===== config.mk =====
export PLATFORM = ihp-sg13g2
export DESIGN_NAME = turn_phase_ctrl_flat
export DESIGN_NICKNAME = d
export VERILOG_FILES = /design/src/rtl/battleship_pkg.sv /design/src/rtl/turn_phase_ctrl_if.sv /design/src/rtl/swap_timer.sv /design/src/rtl/turn_phase_ctrl.sv /design/src/flat_wrapper.sv
export SDC_FILE = /design/constraint.sdc
export NUM_CORES = 1
export LEC_CHECK = 0
export ABC_AREA = 1
export BUFFER_PORTS_ARGS = -buffer_cell sg13g2_buf_4
export CAP_MARGIN = 20
export CORE_MARGIN = 24
export CORE_UTILIZATION = 55
export CTS_CLUSTER_SIZE = 4
export DETAILED_ROUTE_END_ITERATION = 8
export GPL_TIMING_DRIVEN = 0
export PLACE_DENSITY_LB_ADDON = 0.3
export SLEW_MARGIN = 30
export SYNTH_ARGS = -nofsm -noshare
export SYNTH_HDL_FRONTEND = slang
export SYNTH_HIERARCHICAL = 1
export SYNTH_SLANG_ARGS = --single-unit

===== constraint.sdc =====
create_clock -name clk -period 5.7 [get_ports clk]
set_input_delay 0.285 -clock clk [delete_from_list [all_inputs] [get_ports clk]]
set_output_delay 0.285 -clock clk [all_outputs]
set_load 0.05 [all_outputs]

===== src/rtl/battleship_pkg.sv =====
// Shared definitions for the Battleship game controller: FSM state encoding,
// player identifiers and the phase-flag decode used by the display.
package battleship_pkg;

    typedef logic [2:0] state_t;

    localparam state_t ST_IDLE     = 3'd0;
    localparam state_t ST_P1_PLACE = 3'd1;
    localparam state_t ST_P2_PLACE = 3'd2;
    localparam state_t ST_P1_FIRE  = 3'd3;
    localparam state_t ST_P2_FIRE  = 3'd4;
    localparam state_t ST_SWAP     = 3'd5;
    localparam state_t ST_OVER     = 3'd6;

    localparam logic PLAYER_1 = 1'b0;
    localparam logic PLAYER_2 = 1'b1;

    // Bit order {p1place, p2place, p1fire, p2fire}; all zero outside play phases.
    function automatic logic [3:0] phase_flags(input state_t s);
        logic [3:0] f;
        f = 4'b0000;
        case (s)
            ST_P1_PLACE: f = 4'b1000;
            ST_P2_PLACE: f = 4'b0100;
            ST_P1_FIRE:  f = 4'b0010;
            ST_P2_FIRE:  f = 4'b0001;
            default:     f = 4'b0000;
        endcase
        return f;
    endfunction

endpackage


===== src/rtl/turn_phase_ctrl_if.sv =====
// Control/status bundle between the game front end (buttons, board logic)
// and the turn/phase controller.
interface turn_phase_ctrl_if #(
    parameter int HIT_TARGET = 17
);
    localparam int HW = $clog2(HIT_TARGET + 1);

    logic          start;
    logic          place_ok;
    logic          fire_ok;
    logic          fire_hit;
    logic          p1place;
    logic          p2place;
    logic          p1fire;
    logic          p2fire;
    logic          swap_active;
    logic          game_over;
    logic          winner;
    logic [HW-1:0] p1_hits;
    logic [HW-1:0] p2_hits;

    modport master (
        output start, place_ok, fire_ok, fire_hit,
        input  p1place, p2place, p1fire, p2fire,
        input  swap_active, game_over, winner, p1_hits, p2_hits
    );

    modport slave (
        input  start, place_ok, fire_ok, fire_hit,
        output p1place, p2place, p1fire, p2fire,
        output swap_active, game_over, winner, p1_hits, p2_hits
    );

endinterface


===== src/rtl/swap_timer.sv =====
// Handover blank-interval timer: loads SWAP_CYCLES-1 and counts down to zero;
// done is high while the count sits at zero.
module swap_timer #(
    parameter int SWAP_CYCLES = 100_000_000
) (
    input  logic clk,
    input  logic rst_n,
    input  logic load,
    input  logic en,
    output logic done
);
    localparam int             CW       = (SWAP_CYCLES > 1) ? $clog2(SWAP_CYCLES) : 1;
    localparam logic [CW-1:0]  LOAD_VAL = CW'(SWAP_CYCLES - 1);

    logic [CW-1:0] count_reg;

    always_ff @(posedge clk or negedge rst_n) begin
        if (!rst_n) begin
            count_reg <= '0;
        end else if (load) begin
            count_reg <= LOAD_VAL;
        end else if (en && (count_reg != '0)) begin
            count_reg <= count_reg - 1'b1;
        end
    end

    assign done = (count_reg == '0);

endmodule


===== src/rtl/turn_phase_ctrl.sv =====
// Battleship phase sequencer: placement, alternating fire turns with a blank
// handover interval, and game-over with per-player ship and hit tracking.
module turn_phase_ctrl
    import battleship_pkg::*;
#(
    parameter int NUM_SHIPS   = 5,
    parameter int HIT_TARGET  = 17,
    parameter int SWAP_CYCLES = 100_000_000
) (
    input  logic              clk,
    input  logic              rst_n,
    turn_phase_ctrl_if.slave  bus
);
    localparam int            SW        = $clog2(NUM_SHIPS + 1);
    localparam int            HW        = $clog2(HIT_TARGET + 1);
    localparam logic [SW-1:0] SHIP_MAX  = SW'(NUM_SHIPS);
    localparam logic [SW-1:0] SHIP_LAST = SW'(NUM_SHIPS - 1);
    localparam logic [HW-1:0] HIT_MAX   = HW'(HIT_TARGET);
    localparam logic [HW-1:0] HIT_LAST  = HW'(HIT_TARGET - 1);

    state_t        state_reg, state_next;
    state_t        target_reg, target_next;
    logic [3:0]    flags_reg, flags_next;
    logic          swap_active_reg, swap_active_next;
    logic          game_over_reg, game_over_next;
    logic          winner_reg, winner_next;
    logic [1:0]    place_last;
    logic [1:0]    hit_last;
    logic          clear_counts;
    logic          swap_load;
    logic          swap_done;
    logic [HW-1:0] p1_hits_w, p2_hits_w;

    assign clear_counts = bus.start && ((state_reg == ST_IDLE) || (state_reg == ST_OVER));

    // Per-player ship and hit counters; index 0 is player 1, index 1 is player 2.
    for (genvar gi = 0; gi < 2; gi++) begin : g_player
        localparam state_t MY_PLACE = (gi == 0) ? ST_P1_PLACE : ST_P2_PLACE;
        localparam state_t MY_FIRE  = (gi == 0) ? ST_P1_FIRE  : ST_P2_FIRE;

        logic [SW-1:0] ships_reg;
        logic [HW-1:0] hits_reg;

        always_ff @(posedge clk or negedge rst_n) begin
            if (!rst_n) begin
                ships_reg <= '0;
                hits_reg  <= '0;
            end else if (clear_counts) begin
                ships_reg <= '0;
                hits_reg  <= '0;
            end else begin
                if ((state_reg == MY_PLACE) && bus.place_ok && (ships_reg < SHIP_MAX))
                    ships_reg <= ships_reg + 1'b1;
                if ((state_reg == MY_FIRE) && bus.fire_ok && bus.fire_hit && (hits_reg < HIT_MAX))
                    hits_reg <= hits_reg + 1'b1;
            end
        end

        assign place_last[gi] = (ships_reg == SHIP_LAST);
        assign hit_last[gi]   = (hits_reg == HIT_LAST);
    end

    assign p1_hits_w = g_player[0].hits_reg;
    assign p2_hits_w = g_player[1].hits_reg;

    swap_timer #(
        .SWAP_CYCLES(SWAP_CYCLES)
    ) u_swap_timer (
        .clk   (clk),
        .rst_n (rst_n),
        .load  (swap_load),
        .en    (state_reg == ST_SWAP),
        .done  (swap_done)
    );

    always_ff @(posedge clk or negedge rst_n) begin
        if (!rst_n) begin
            state_reg  <= ST_IDLE;
            target_reg <= ST_P1_PLACE;
        end else begin
            state_reg  <= state_next;
            target_reg <= target_next;
        end
    end

    always_comb begin
        state_next  = state_reg;
        target_next = target_reg;
        case (state_reg)
            ST_IDLE: begin
                if (bus.start) state_next = ST_P1_PLACE;
            end
            ST_P1_PLACE: begin
                if (bus.place_ok && place_last[0]) begin
                    state_next  = ST_SWAP;
                    target_next = ST_P2_PLACE;
                end
            end
            ST_P2_PLACE: begin
                if (bus.place_ok && place_last[1]) begin
                    state_next  = ST_SWAP;
                    target_next = ST_P1_FIRE;
                end
            end
            ST_P1_FIRE: begin
                if (bus.fire_ok) begin
                    if (bus.fire_hit && hit_last[0]) begin
                        state_next = ST_OVER;
                    end else begin
                        state_next  = ST_SWAP;
                        target_next = ST_P2_FIRE;
                    end
                end
            end
            ST_P2_FIRE: begin
                if (bus.fire_ok) begin
                    if (bus.fire_hit && hit_last[1]) begin
                        state_next = ST_OVER;
                    end else begin
                        state_next  = ST_SWAP;
                        target_next = ST_P1_FIRE;
                    end
                end
            end
            ST_SWAP: begin
                if (swap_done) state_next = target_reg;
            end
            ST_OVER: begin
                if (bus.start) state_next = ST_IDLE;
            end
            default: state_next = ST_IDLE;
        endcase
    end

    // Outputs are decoded from the upcoming state so they land with the state change.
    always_comb begin
        flags_next       = phase_flags(state_next);
        swap_active_next = (state_next == ST_SWAP);
        game_over_next   = (state_next == ST_OVER);
        swap_load        = (state_next == ST_SWAP) && (state_reg != ST_SWAP);
        winner_next      = winner_reg;
        if (state_next == ST_OVER) begin
            if (state_reg == ST_P1_FIRE) winner_next = PLAYER_1;
            if (state_reg == ST_P2_FIRE) winner_next = PLAYER_2;
        end else begin
            winner_next = PLAYER_1;
        end
    end

    always_ff @(posedge clk or negedge rst_n) begin
        if (!rst_n) begin
            flags_reg       <= 4'b0000;
            swap_active_reg <= 1'b0;
            game_over_reg   <= 1'b0;
            winner_reg      <= 1'b0;
        end else begin
            flags_reg       <= flags_next;
            swap_active_reg <= swap_active_next;
            game_over_reg   <= game_over_next;
            winner_reg      <= winner_next;
        end
    end

    assign bus.p1place     = flags_reg[3];
    assign bus.p2place     = flags_reg[2];
    assign bus.p1fire      = flags_reg[1];
    assign bus.p2fire      = flags_reg[0];
    assign bus.swap_active = swap_active_reg;
    assign bus.game_over   = game_over_reg;
    assign bus.winner      = winner_reg;
    assign bus.p1_hits     = p1_hits_w;
    assign bus.p2_hits     = p2_hits_w;

endmodule


===== src/flat_wrapper.sv =====
// flat-port wrapper written by rule: the top's interface ports become plain ports
module turn_phase_ctrl_flat import battleship_pkg::*;
#(
    parameter int NUM_SHIPS   = 5,
    parameter int HIT_TARGET  = 17,
    parameter int SWAP_CYCLES = 100_000_000
)
  (clk, rst_n, bus_start, bus_place_ok, bus_fire_ok, bus_fire_hit, bus_p1place, bus_p2place, bus_p1fire, bus_p2fire, bus_swap_active, bus_game_over, bus_winner, bus_p1_hits, bus_p2_hits);
  turn_phase_ctrl_if #(.HIT_TARGET(HIT_TARGET)) bus_i ();
  input  logic clk;
  input  logic rst_n;
  input wire logic [$bits(bus_i.start)-1:0] bus_start;
  input wire logic [$bits(bus_i.place_ok)-1:0] bus_place_ok;
  input wire logic [$bits(bus_i.fire_ok)-1:0] bus_fire_ok;
  input wire logic [$bits(bus_i.fire_hit)-1:0] bus_fire_hit;
  output wire logic [$bits(bus_i.p1place)-1:0] bus_p1place;
  output wire logic [$bits(bus_i.p2place)-1:0] bus_p2place;
  output wire logic [$bits(bus_i.p1fire)-1:0] bus_p1fire;
  output wire logic [$bits(bus_i.p2fire)-1:0] bus_p2fire;
  output wire logic [$bits(bus_i.swap_active)-1:0] bus_swap_active;
  output wire logic [$bits(bus_i.game_over)-1:0] bus_game_over;
  output wire logic [$bits(bus_i.winner)-1:0] bus_winner;
  output wire logic [$bits(bus_i.p1_hits)-1:0] bus_p1_hits;
  output wire logic [$bits(bus_i.p2_hits)-1:0] bus_p2_hits;
  assign bus_i.start = bus_start;
  assign bus_i.place_ok = bus_place_ok;
  assign bus_i.fire_ok = bus_fire_ok;
  assign bus_i.fire_hit = bus_fire_hit;
  assign bus_p1place = bus_i.p1place;
  assign bus_p2place = bus_i.p2place;
  assign bus_p1fire = bus_i.p1fire;
  assign bus_p2fire = bus_i.p2fire;
  assign bus_swap_active = bus_i.swap_active;
  assign bus_game_over = bus_i.game_over;
  assign bus_winner = bus_i.winner;
  assign bus_p1_hits = bus_i.p1_hits;
  assign bus_p2_hits = bus_i.p2_hits;
  turn_phase_ctrl #(.NUM_SHIPS(NUM_SHIPS), .HIT_TARGET(HIT_TARGET), .SWAP_CYCLES(SWAP_CYCLES)) u_core (.clk(clk), .rst_n(rst_n), .bus(bus_i));
endmodule

[Word-level counts from Yosys, hierarchy flattened]
Index checks and enable logic that the tools add are counted.
Storage, ports and cells
  register bits after elaboration: 56
  input port bits: 6
  word-level logic and storage cells: 103
Cells by class
  add/sub/neg operators: 5
  order comparisons: 4
  eq/ne operators: 24
  multiplexer cells: 31
  reductions and logical operators: 28
Operator list (count)
  $mux 27: 2
  $mux 3: 17
  $logic_not 27->1: 1
  $reduce_bool 27->1: 1
  $sub 27x1->27 const B: 1
  $eq 3x3->1 const B: 8
  $pmux 3 s7: 1
  $mux 5: 4
  $logic_and 1x1->1: 17
  $pmux 4 s4: 1
  $eq 3x2->1 const B: 4
  $ne 2x2->1 const B: 6
  $pmux 3 s4: 1
  $add 5x1->5 const B: 2
  $eq 5x5->1 const B: 2
  $lt 5x5->1 const B: 2
  $reduce_bool 2->1: 5
  $reduce_and 7->1: 1
  $add 3x1->3 const B: 2
  $eq 3x1->1 const B: 2
  $lt 3x3->1 const B: 2
  $ne 3x3->1 const B: 2
  $mux 2: 2
  $reduce_bool 4->1: 1
  3 further kinds: 5

[Depth between registers and ports, before layout]
Gate-level depths: netlist of run 1.
  depth in word-level cells: 8
  depth in mapped cells: 25
  gate-level depth less buffers: 22

[By module]
Netlist of run 1, hierarchy kept.
Modules (own cells, without submodules)
  swap_timer: instances 1, cells an instance 215, area each 2892.2 sq um
  turn_phase_ctrl: instances 1, cells an instance 184, area each 2699.8 sq um

[Worst setup path before layout of run 1]
Ideal clock, no wire load.
  kind: flip-flop to flip-flop
  start point: register u_core.u_swap_timer.count_reg[0]
  end point: register u_core.u_swap_timer.count_reg[12]
  setup time: 0.120 ns
  arrival: 2.402 ns
  setup slack: 3.178 ns
  cell stages (with the launch flop): 23
  clock period less this slack: 2.522 ns
  cell sequence: dfrbpq_1 nor2_2 nand4_1 nor3_2 nand3_1 buf_4 nor3_2 nand3_1 buf_2 buf_2 inv_1 nand2b_1 a21oi_1 nor2_2 nand3_1 nor2b_2 nand3_1 inv_1 buf_1 inv_1 buf_1 nand4_1 nand2_1
Between the ends
  word-level cells in the longest chain between the ends: 6
  elaborated cells between the ends (all ways): 11
  classes of those cells: 1 x add/sub; 1 x eq/ne; 4 x mux; 5 x reduce/logical
Ends and longest elaborated chain
  from (decl): RTL line swap_timer.sv:15  | logic [CW-1:0] count_reg;
  from (signal assigned): RTL line swap_timer.sv:23  | count_reg <= count_reg - 1'b1;
  $logic_not 27->1 (*): RTL line swap_timer.sv:27  | assign done = (count_reg == '0);
  net u_core.swap_done: RTL line turn_phase_ctrl.sv:31  | logic swap_done;
  $mux 3 (*): RTL line turn_phase_ctrl.sv:126  | if (swap_done) state_next = target_reg;
  $pmux 3 s7 (*): RTL line turn_phase_ctrl.sv:89  | case (state_reg)
  net u_core.state_next[1]: RTL line turn_phase_ctrl.sv:21  | state_t state_reg, state_next;
  $eq 3x3->1 (*): RTL line turn_phase_ctrl.sv:140  | swap_load = (state_next == ST_SWAP) && (state_reg != ST_SWAP);
  $logic_and 1x1->1 (*): RTL line turn_phase_ctrl.sv:140
  net u_core.swap_load: RTL line turn_phase_ctrl.sv:30  | logic swap_load;
  $mux 27 or $reduce_bool 2->1 (tied branches)
The timed path passes the listed nets; every way through them passes the cells marked *. The select of a mux whose other input is x is not followed.
A chain may end at the register's enable or synchronous reset.

[Worst setup path after layout of run 1]
  start point: register u_core.u_swap_timer.count_reg[1]
  end point: register u_core.u_swap_timer.count_reg[18]
Same word-level chain as after synthesis.

==> results of run 1 <==
metal layers:
metal   global-route usage [%]  vias to the layer above  part of all wire, %
Metal5                       0                        -                    0
Metal4                       0                        0                  2.9
Metal3                    9.40                       56                   43
Metal2                    16.5                     1215                   54
Metal1                       -                     1432                    -
logic make-up after synthesis:
group | synth area share (%)
buffers and inverters | 6.49
flip-flops | 49.1
AND/OR/NAND/NOR | 38.1
XOR/XNOR | 1.30
AO/OA/AOI/OAI | 5.03
critical path: cells and delay by family (launching register included):
kind	cells	cell delay, ns
compound gates	1	0.09
simple gates	14	1.78
buf+inv	12	1.50
flops	1	0.21
where the power goes:
part / total, mW / switching (mW) / internal, mW
Combinational: 0.474 / 0.300 / 0.174
Sequential: 0.731 / 0.0539 / 0.677
Clock: 0.136 / 0.0777 / 0.0583
per-stage QoR:
step	hold WS (ns)	cells	total power [mW]	instance area, um^2	setup slack [ns]
3_5_place_dp	0.280	440	1.21	6050	2.09
4_1_cts	0.262	449	1.35	6180	2.07
6_report	0.273	449	1.34	6180	2.03
2_1_floorplan	0.264	399	1.06	5590	3.18
5_1_grt	0.275	449	1.43	6180	1.61
3_3_place_gp	0.275	421	1.17	5910	2.48
synthesized netlist by cell type, drive strengths merged:
cell,count,area share (%)
nor3,19,3.7
a21oi,15,2.4
and2,2,0.32
or2,1,0.16
nor2,44,6.0
and3,1,0.23
nand3,45,7.3
inv,42,4.3
nand2,110,15
nor2b,12,2.0
nand2b,7,1.1
nand4,10,1.9
nor4,2,0.39
o21ai,16,2.6
xor2,2,0.52
dfrbpq,56,49
buf,12,2.1
xnor2,3,0.78
layout make-up:
type | count | area [um^2] | area share [%]
repair buffers | 41 | 457 | 7.40
flip-flops and latches | 56 | 2740 | 44.4
clock buffers | 9 | 131 | 2.11
multi-input cells | 289 | 2490 | 40.2
inverters | 42 | 243 | 3.93
plain buffers | 12 | 120 | 1.94
how the worst max path moves through the flow:
| stage | end | slack [ns] |
|---|---|---|
| after floorplan | u_core/u_swap_timer/count_reg[12]$_DFFE_PN0P_ | 3.18 |
| after global placement | u_core/u_swap_timer/count_reg[15]$_DFFE_PN0P_ | 2.48 |
| after detailed placement | u_core/u_swap_timer/count_reg[16]$_DFFE_PN0P_ | 2.09 |
| after CTS | u_core/u_swap_timer/count_reg[16]$_DFFE_PN0P_ | 2.07 |
| after global routing | u_core/u_swap_timer/count_reg[16]$_DFFE_PN0P_ | 1.61 |
| final | u_core/u_swap_timer/count_reg[18]$_DFFE_PN0P_ | 2.03 |
==> flow_metrics.env, run 1 <==
export IMPL_status="completed"
export IMPL_post_route_min_period_ns=3.67
export IMPL_dieArea_um2=22200
export IMPL_ys_types=26
export IMPL_yosysSeqAreaShare_pct=49.1
export IMPL_antenna_found_initial=0
export IMPL_die_width_um=149
export IMPL_hold_violations=0
export IMPL_numPortBuffers=22
export IMPL_worstRegToRegCells=27
export IMPL_crit_start="u_core/u_swap_timer/count_reg[1]$_DFFE_PN0P_"
export IMPL_synth_nets=405
export IMPL_grt_pass1_vias=2684
export IMPL_r2r_end="u_core/u_swap_timer/count_reg[18]$_DFFE_PN0P_"
export IMPL_wl_per_cell_um=21.4
export IMPL_dr_first_iter_drc_count=171
export IMPL_antenna_left=0
export IMPL_crit_fanout=8
export IMPL_maxSlewViolCount=0
export IMPL_wl_metal3_mm=4.11
export IMPL_min_delay_start="bus_place_ok"
export IMPL_root_buffer="buf_4"
export IMPL_cts_repair_resized=0
export IMPL_drv_fanout=0
export IMPL_start_util_pct=56.4
export IMPL_syn_area_um2=5590
export IMPL_final_cell_mix="101 x nand2_1, 56 x dfrbpq_1, 45 x nand3_1"
export IMPL_taps=0
export IMPL_nNetsFinal=457
export IMPL_place_gp_congestion=0.472
export IMPL_post_route_util_pct=62.4
export IMPL_slowest_stage="nand3_1"
export IMPL_grt_pass1_wl_mm=16.0
export IMPL_criticalPathCategory="register to register"
export IMPL_cts_setup_buffers=0
export IMPL_cts_made_buffers=9
export IMPL_n_fill_cell=542
export IMPL_postSynthAreaPerCell_um2=14.0
export IMPL_clk_pin_slew_worst_paths_ns=0.05
export IMPL_dp_hpwl_mm=7.51
export IMPL_vias=2703
export IMPL_grt_start_max_net_pins=9
export IMPL_postCtsHoldBufs=0
export IMPL_powerDensity_nw_per_um2=217
export IMPL_routed_wl_mm=9.60
export IMPL_ys_ff_latch=56
export IMPL_reg2reg_slack_ns=2.03
export IMPL_grt_setup_unrepaired="no"
export IMPL_setup_worst_path_start_class="register"
export IMPL_cts_buffer_depth=2
export IMPL_worst_slew_pin_slew_ns=0.298
export IMPL_h_tree_depth=3
export IMPL_drtPass1Iterations=4
export IMPL_metal2_length_mm=5.21
export IMPL_synth_cells=399
export IMPL_crit_required_ns=5.81
export IMPL_fin_crit_sh_pct=64.5
export IMPL_yosys_warnings=5
export IMPL_largest_reg_flops=27
export IMPL_vias_per_cell=6.02
export IMPL_drc=0
export IMPL_clkSinkCount=56
export IMPL_cp_common_cell="buf_1"
export IMPL_setup_viol=0
export IMPL_crit_path_end_kind="register"
export IMPL_core_um2=9910
export IMPL_critPathArrivalTime_ns=3.79
export IMPL_grt_total_usage_pct=6.28
export IMPL_grt_overflow_total=0
export IMPL_cts_tree="done"
export IMPL_ioPinCount=23
export IMPL_tns_ns=0
export IMPL_layout_drive_gt1_share_pct=13.6
export IMPL_clock_fmax_ghz=0.272
export IMPL_layout_commonest_cell="nand2_1"
export IMPL_hp_class="input port to register"
export IMPL_slew_headroom_pct=88.1
export IMPL_row_count=26
export IMPL_area_delta_synth_final_pct=10.5
export IMPL_wl_metal4_um=282
export IMPL_hold_end="u_core/g_player[1].ships_reg[2]$_DFFE_PN0P_"
export IMPL_diodes=0
export IMPL_clk_latency_ns=0.23
export IMPL_r2r_start="u_core/u_swap_timer/count_reg[1]$_DFFE_PN0P_"
export IMPL_chipHeight_um=149
export IMPL_p_leak_nw=259
export IMPL_min_path_cells=3
export IMPL_drv_cap=0
export IMPL_peakVddDrop_uv=3180
export IMPL_slowest_delay_ns=0.27
export IMPL_skew_ns=0.00663
Power figures use the tool's default switching activity.
==> run 2: changes to the inputs <==
==> constraint.sdc (replaced) <==
create_clock -name clk -period 3.7 [get_ports clk]
set_input_delay 0.185 -clock clk [delete_from_list [all_inputs] [get_ports clk]]
set_output_delay 0.185 -clock clk [all_outputs]
set_load 0.05 [all_outputs]
==> run 2 against run 1 <==
Compared with the run above: sequential share of layout area shrank 0.64 points; clock skew increased by 0.0014 ns; die area unchanged; first-iteration DRC count is 16% higher; worst setup slack got worse by 1.7 ns; fmax rose by 9.3%; clock power up 56%; core utilization grew 0.92 points; clock-buffer cell count unchanged; design area up 1.5%; highest routed layer unchanged.
==> flow_metrics.env, run 2 (synthesis gave the netlist of run 1 again) <==
export IMPL_root_buffer="buf_4"
export IMPL_place_gp_congestion=0.472
export IMPL_drv_cap=0
export IMPL_cts_tree="done"
export IMPL_worst_slew_pin_slew_ns=0.254
export IMPL_chipHeight_um=149
export IMPL_critPathArrivalTime_ns=3.47
export IMPL_clk_pin_slew_worst_paths_ns=0.05
export IMPL_taps=0
export IMPL_dp_hpwl_mm=7.51
export IMPL_grt_pass1_wl_mm=16.0
export IMPL_cts_made_buffers=9
export IMPL_clkSinkCount=56
export IMPL_cts_buffer_depth=2
export IMPL_slowest_stage="dfrbpq_1"
export IMPL_fin_crit_sh_pct=90.9
export IMPL_vias_per_cell=6.01
export IMPL_antenna_found_initial=0
export IMPL_r2r_end="u_core/u_swap_timer/count_reg[18]$_DFFE_PN0P_"
export IMPL_layout_commonest_cell="nand2_1"
export IMPL_die_width_um=149
export IMPL_reg2reg_slack_ns=0.34
export IMPL_drtPass1Iterations=4
export IMPL_tns_ns=0
export IMPL_hold_end="u_core/g_player[1].ships_reg[2]$_DFFE_PN0P_"
export IMPL_grt_overflow_total=0
export IMPL_crit_fanout=8
export IMPL_crit_path_end_kind="register"
export IMPL_vias=2766
export IMPL_post_route_util_pct=63.3
export IMPL_routed_wl_mm=9.77
export IMPL_row_count=26
export IMPL_dr_first_iter_drc_count=198
export IMPL_nNetsFinal=468
export IMPL_core_um2=9910
export IMPL_criticalPathCategory="register to register"
export IMPL_drv_fanout=0
export IMPL_final_cell_mix="101 x nand2_1, 56 x dfrbpq_1, 45 x nand3_1"
export IMPL_crit_required_ns=3.81
export IMPL_start_util_pct=56.4
export IMPL_powerDensity_nw_per_um2=333
export IMPL_clk_latency_ns=0.24
export IMPL_slowest_delay_ns=0.21
export IMPL_r2r_start="u_core/u_swap_timer/count_reg[1]$_DFFE_PN0P_"
export IMPL_worstRegToRegCells=28
export IMPL_h_tree_depth=3
export IMPL_wl_per_cell_um=21.2
export IMPL_status="completed"
export IMPL_p_leak_nw=255
export IMPL_clock_fmax_ghz=0.297
export IMPL_grt_total_usage_pct=6.28
export IMPL_diodes=0
export IMPL_min_path_cells=3
export IMPL_maxSlewViolCount=0
export IMPL_grt_start_max_net_pins=9
export IMPL_min_delay_start="bus_place_ok"
export IMPL_post_route_min_period_ns=3.36
export IMPL_peakVddDrop_uv=5360
export IMPL_layout_drive_gt1_share_pct=13.9
export IMPL_hp_class="input port to register"
export IMPL_dieArea_um2=22200
export IMPL_hold_violations=0
export IMPL_slew_headroom_pct=89.9
export IMPL_grt_pass1_vias=2684
export IMPL_grt_setup_unrepaired="no"
export IMPL_area_delta_synth_final_pct=12.1
export IMPL_ioPinCount=23
export IMPL_n_fill_cell=536
export IMPL_antenna_left=0
export IMPL_setup_viol=0
export IMPL_numPortBuffers=22
export IMPL_setup_worst_path_start_class="register"
export IMPL_drc=0
export IMPL_largest_reg_flops=27
export IMPL_skew_ns=0.00801
export IMPL_multi_input_area_um2=2490
export IMPL_seqCellArea_um2=2740
## run 2: cell types whose count changed in the layout (fill, tap and decap cells not counted)
cell   previous run  this run
buf_2             2         4
buf_1            25        33
buf_4            35        36
## run 2: where the power goes
part / internal (mW) / switching [mW] / total (mW)
logic: 0.280 / 0.471 / 0.751
clock network: 0.0898 / 0.122 / 0.212
registers: 1.04 / 0.0839 / 1.13
total: 1.41 / 0.677 / 2.09
## run 2: worst max-delay path: cells and delay by family (launching register included)
kind                   cells  cell delay [ns]
AOI/OAI and AO/OA          1             0.09
buffers and inverters     13             1.48
DFF                        1             0.21
and+or+nand+nor           14             1.45
## run 2: final cells by class
| cell class | instances | share of cell area (%) |
|---|---|---|
| sequential | 56 | 43.7 |
| multi-input combinational | 289 | 39.6 |
| timing repair buffer | 52 | 8.74 |
| inverter | 42 | 3.88 |
| clock buffer | 9 | 2.08 |
| buffer | 12 | 1.91 |
## run 2: per-layer routing
layer | GRT usage (%) | up-vias | routed length, um
Metal5 | 0 | - | 0
Metal4 | 0 | 0 | 409
Metal3 | 9.40 | 78 | 4180
Metal2 | 16.5 | 1235 | 5180
Metal1 | - | 1453 | -
## run 2: what timing repair did
item	CTS	global route
resized for setup	0	2
hold buffers	0	0
setup buffers	0	11
endpoints found under the setup margin	0	27
## run 2: worst max path at each step
stage | start | to | slack (ns) | cells after the start
after global routing | u_core/u_swap_timer/count_reg[0]$_DFFE_PN0P_ | u_core/u_swap_timer/count_reg[16]$_DFFE_PN0P_ | 0.04 | 28
after global placement | u_core/u_swap_timer/count_reg[1]$_DFFE_PN0P_ | u_core/u_swap_timer/count_reg[15]$_DFFE_PN0P_ | 0.48 | 22
final | u_core/u_swap_timer/count_reg[1]$_DFFE_PN0P_ | u_core/u_swap_timer/count_reg[18]$_DFFE_PN0P_ | 0.34 | 28
after floorplan | u_core/u_swap_timer/count_reg[0]$_DFFE_PN0P_ | u_core/u_swap_timer/count_reg[12]$_DFFE_PN0P_ | 1.18 | 22
after detailed placement | u_core/u_swap_timer/count_reg[1]$_DFFE_PN0P_ | u_core/u_swap_timer/count_reg[16]$_DFFE_PN0P_ | 0.09 | 27
after CTS | u_core/u_swap_timer/count_reg[1]$_DFFE_PN0P_ | u_core/u_swap_timer/count_reg[16]$_DFFE_PN0P_ | 0.07 | 27
## run 2: per-stage QoR
step / instance area (um^2) / hold WS (ns) / instances / power, mW / setup slack (ns)
6_report: 6270 / 0.174 / 460 / 2.09 / 0.338
5_1_grt: 6270 / 0.174 / 460 / 2.23 / 0.0435
4_1_cts: 6180 / 0.162 / 449 / 2.08 / 0.0687
3_5_place_dp: 6050 / 0.280 / 440 / 1.87 / 0.0929
3_3_place_gp: 5910 / 0.275 / 421 / 1.81 / 0.476
2_1_floorplan: 5590 / 0.264 / 399 / 1.64 / 1.18
==> run 3: changes to the inputs <==
--- a/config.mk
+++ b/config.mk
@@ -5,7 +5,6 @@
 export SDC_FILE = /design/constraint.sdc
 export NUM_CORES = 1
 export LEC_CHECK = 0
-export ABC_AREA = 1
 export BUFFER_PORTS_ARGS = -buffer_cell sg13g2_buf_4
 export CAP_MARGIN = 20
 export CORE_MARGIN = 24
==> run 3 against run 2 <==
Compared with the run above: fmax increased by 22%; critical path depth decreased by 13; register-to-register slack improved by 0.61 ns; area after synthesis decreased by 4.2%; sequential share of layout area increased by 2.4 points; clock power decreased by 2%; first-iteration DRC count increased by 12%; design area decreased by 5.3%; critical endpoint is now u_core/u_swap_timer/count_reg[7]$_DFFE_PN0P_; largest cell class unchanged; largest power group unchanged.
==> flow_metrics.env, run 3 <==
export IMPL_status="completed"
export IMPL_row_count=25
export IMPL_numPortBuffers=22
export IMPL_area_delta_synth_final_pct=10.8
export IMPL_postCtsHoldBufs=0
export IMPL_slew_headroom_pct=85.6
export IMPL_postSynthAreaPerCell_um2=17.2
export IMPL_grt_pass1_wl_mm=14.9
export IMPL_clk_pin_slew_worst_paths_ns=0.05
export IMPL_pre_cts_slack_ns=0.953
export IMPL_synth_area_leaders="dfrbpq_1 51%, o21ai_1 4.4%, a21oi_1 3.4%"
export IMPL_slowest_stage="nor2_1"
export IMPL_powerDensity_nw_per_um2=238
export IMPL_criticalPathCategory="register to register"
export IMPL_grt_overflow_total=0
export IMPL_vias_per_cell=6.41
export IMPL_nNetsFinal=369
export IMPL_crit_fanout=8
export IMPL_skew_ns=0.00535
export IMPL_clk_latency_ns=0.23
export IMPL_dp_hpwl_mm=6.82
export IMPL_root_buffer="buf_4"
export IMPL_cp_common_cell="buf_1"
export IMPL_netlist_area_leader_share_pct=51.2
export IMPL_dpl_cell_area_um2=5810
export IMPL_setup_viol=0
export IMPL_cts_setup_buffers=0
export IMPL_largest_reg_flops=27
export IMPL_yosysSeqAreaShare_pct=51.2
export IMPL_taps=0
export IMPL_yosysMostFrequentCell="dfrbpq_1"
export IMPL_cts_made_buffers=9
export IMPL_ys_ff_latch=56
export IMPL_drv_cap=0
export IMPL_synth_ff_type="dfrbpq_1"
export IMPL_yosys_warnings=5
export IMPL_worst_slew_pin_slew_ns=0.361
export IMPL_hp_class="input port to register"
export IMPL_critPathArrivalTime_ns=2.84
export IMPL_layout_drive_gt1_share_pct=14.1
export IMPL_power_mw=1.41
export IMPL_dieArea_um2=21500
export IMPL_post_route_min_period_ns=2.75
export IMPL_chipHeight_um=147
export IMPL_crit_required_ns=3.79
export IMPL_fin_crit_sh_pct=74.3
export IMPL_drv_fanout=0
export IMPL_core_um2=9300
export IMPL_routed_wl_mm=8.91
export IMPL_wl_per_cell_um=24.7
export IMPL_start_util_pct=57.6
export IMPL_place_gp_congestion=0.487
export IMPL_post_route_util_pct=63.9
export IMPL_cts_tree="done"
export IMPL_drc=0
export IMPL_cts_buffer_depth=2
export IMPL_vias=2314
export IMPL_path_delay_family="simple AND/OR/NAND/NOR gates"
export IMPL_ys_types=35
export IMPL_final_cell_mix="56 x dfrbpq_1, 34 x buf_4, 26 x o21ai_1"
export IMPL_tns_ns=0
export IMPL_cts_repair_resized=0
export IMPL_ioPinCount=23
export IMPL_grt_setup_unrepaired="no"
export IMPL_layout_commonest_cell="dfrbpq_1"
export IMPL_slowest_delay_ns=0.29
export IMPL_dr_first_iter_drc_count=222
export IMPL_layout_setup_ws_ns=0.951
export IMPL_diodes=0
export IMPL_crit_path_end_kind="register"
export IMPL_path_buf_inv=7
export IMPL_peakVddDrop_uv=2640
export IMPL_antenna_found_initial=0
export IMPL_p_leak_nw=240
export IMPL_grt_start_max_net_pins=9
export IMPL_hold_violations=0
export IMPL_maxSlewViolCount=0
export IMPL_yosys_area_top_type="dfrbpq_1"
export IMPL_h_tree_depth=3
export IMPL_antenna_left=0
export IMPL_drtPass1Iterations=4
export IMPL_clkSinkCount=56
export IMPL_stdcell_area_um2=5940
export IMPL_crit_chain="nor4_2, nand4_1, nor2_1, and4_1, a221oi_1, o21ai_1, buf_4, buf_1, or4_1, inv_2, inv_1, buf_1, buf_1, buf_1, nand3_1"
export IMPL_syn_area_um2=5360
export IMPL_synth_nets=318
export IMPL_setup_worst_path_start_class="register"
export IMPL_clock_fmax_ghz=0.364
export IMPL_die_width_um=147
export IMPL_grt_pass1_vias=2418
export IMPL_synth_top_cells_by_count="56 x dfrbpq_1, 26 x o21ai_1, 24 x nand2_1"
export IMPL_grt_total_usage_pct=5.87
export IMPL_synth_cells=312
[run 3: worst register-to-register path: stages, from the launching register on]
cell	delay (ns)
dfrbpq_1	0.22
nor4_2	0.23
nand4_1	0.26
nor2_1	0.29
and4_1	0.24
a221oi_1	0.06
o21ai_1	0.07
buf_4	0.12
buf_1	0.15
or4_1	0.15
inv_2	0.09
inv_1	0.09
buf_1	0.19
buf_1	0.15
buf_1	0.20
nand3_1	0.12
[run 3: logic make-up (layout without fill, tap and decap cells)]
family                    Yosys count  after routing  share of synthesized area [%]
AOI/OAI and AO/OA                  51             51                           8.94
xor gates and xnor gates           13             13                           3.52
buffers and inverters              28             77                           4.84
DFF                                56             56                           51.2
muxes                               7              7                           2.37
and+or+nand+nor                   157            157                           29.1
[run 3: per-stage QoR]
step / hold WS (ns) / cells
finish: 0.249 / 361
global route: 0.262 / 361
CTS: 0.244 / 361
detailed placement: 0.297 / 352
global placement: 0.284 / 334
floorplan: 0.269 / 312
[run 3: cell type report]
cell class / instances / area [um^2]
multi-input cells: 228 / 2360
repair buffers: 40 / 450
flip-flops and latches: 56 / 2740
plain buffers: 9 / 142
clock buffers: 9 / 131
inverters: 19 / 118
fillers: 479 / 3360
[run 3: path summary, 6_finish.rpt]
check / startpoint / to / slack, ns / cells after the start
hold reg to reg: u_core/target_reg[1]$_DFFE_PN0P_ / u_core/target_reg[1]$_DFFE_PN0P_ / 0.30 / 2
min in group asynchronous: rst_n / u_core/target_reg[0]$_DFFE_PN1P_ / 0.42 / 3
max in group asynchronous: rst_n / u_core/bus.p2_hits[0]$_DFFE_PN0P_ / 2.71 / 5
setup reg to reg: u_core/u_swap_timer/count_reg[6]$_DFFE_PN0P_ / u_core/u_swap_timer/count_reg[7]$_DFFE_PN0P_ / 0.95 / 15
hold / removal: bus_place_ok / u_core/g_player[0].ships_reg[0]$_DFFE_PN0P_ / 0.25 / 5
setup / recovery: u_core/u_swap_timer/count_reg[6]$_DFFE_PN0P_ / u_core/u_swap_timer/count_reg[7]$_DFFE_PN0P_ / 0.95 / 15
[run 3: power breakdown]
| group | switching, mW | total [mW] | internal, mW |
|---|---|---|---|
| Sequential | 0.0432 | 0.922 | 0.879 |
| Combinational | 0.171 | 0.281 | 0.110 |
| Clock | 0.118 | 0.208 | 0.0898 |
[run 3: routing by layer]
layer,vias to the layer above,routed length (um),track usage (%)
Metal4,2,148,0
Metal5,-,12,0
Metal1,1231,-,-
Metal2,1046,4900,15.1
Metal3,35,3850,9.09
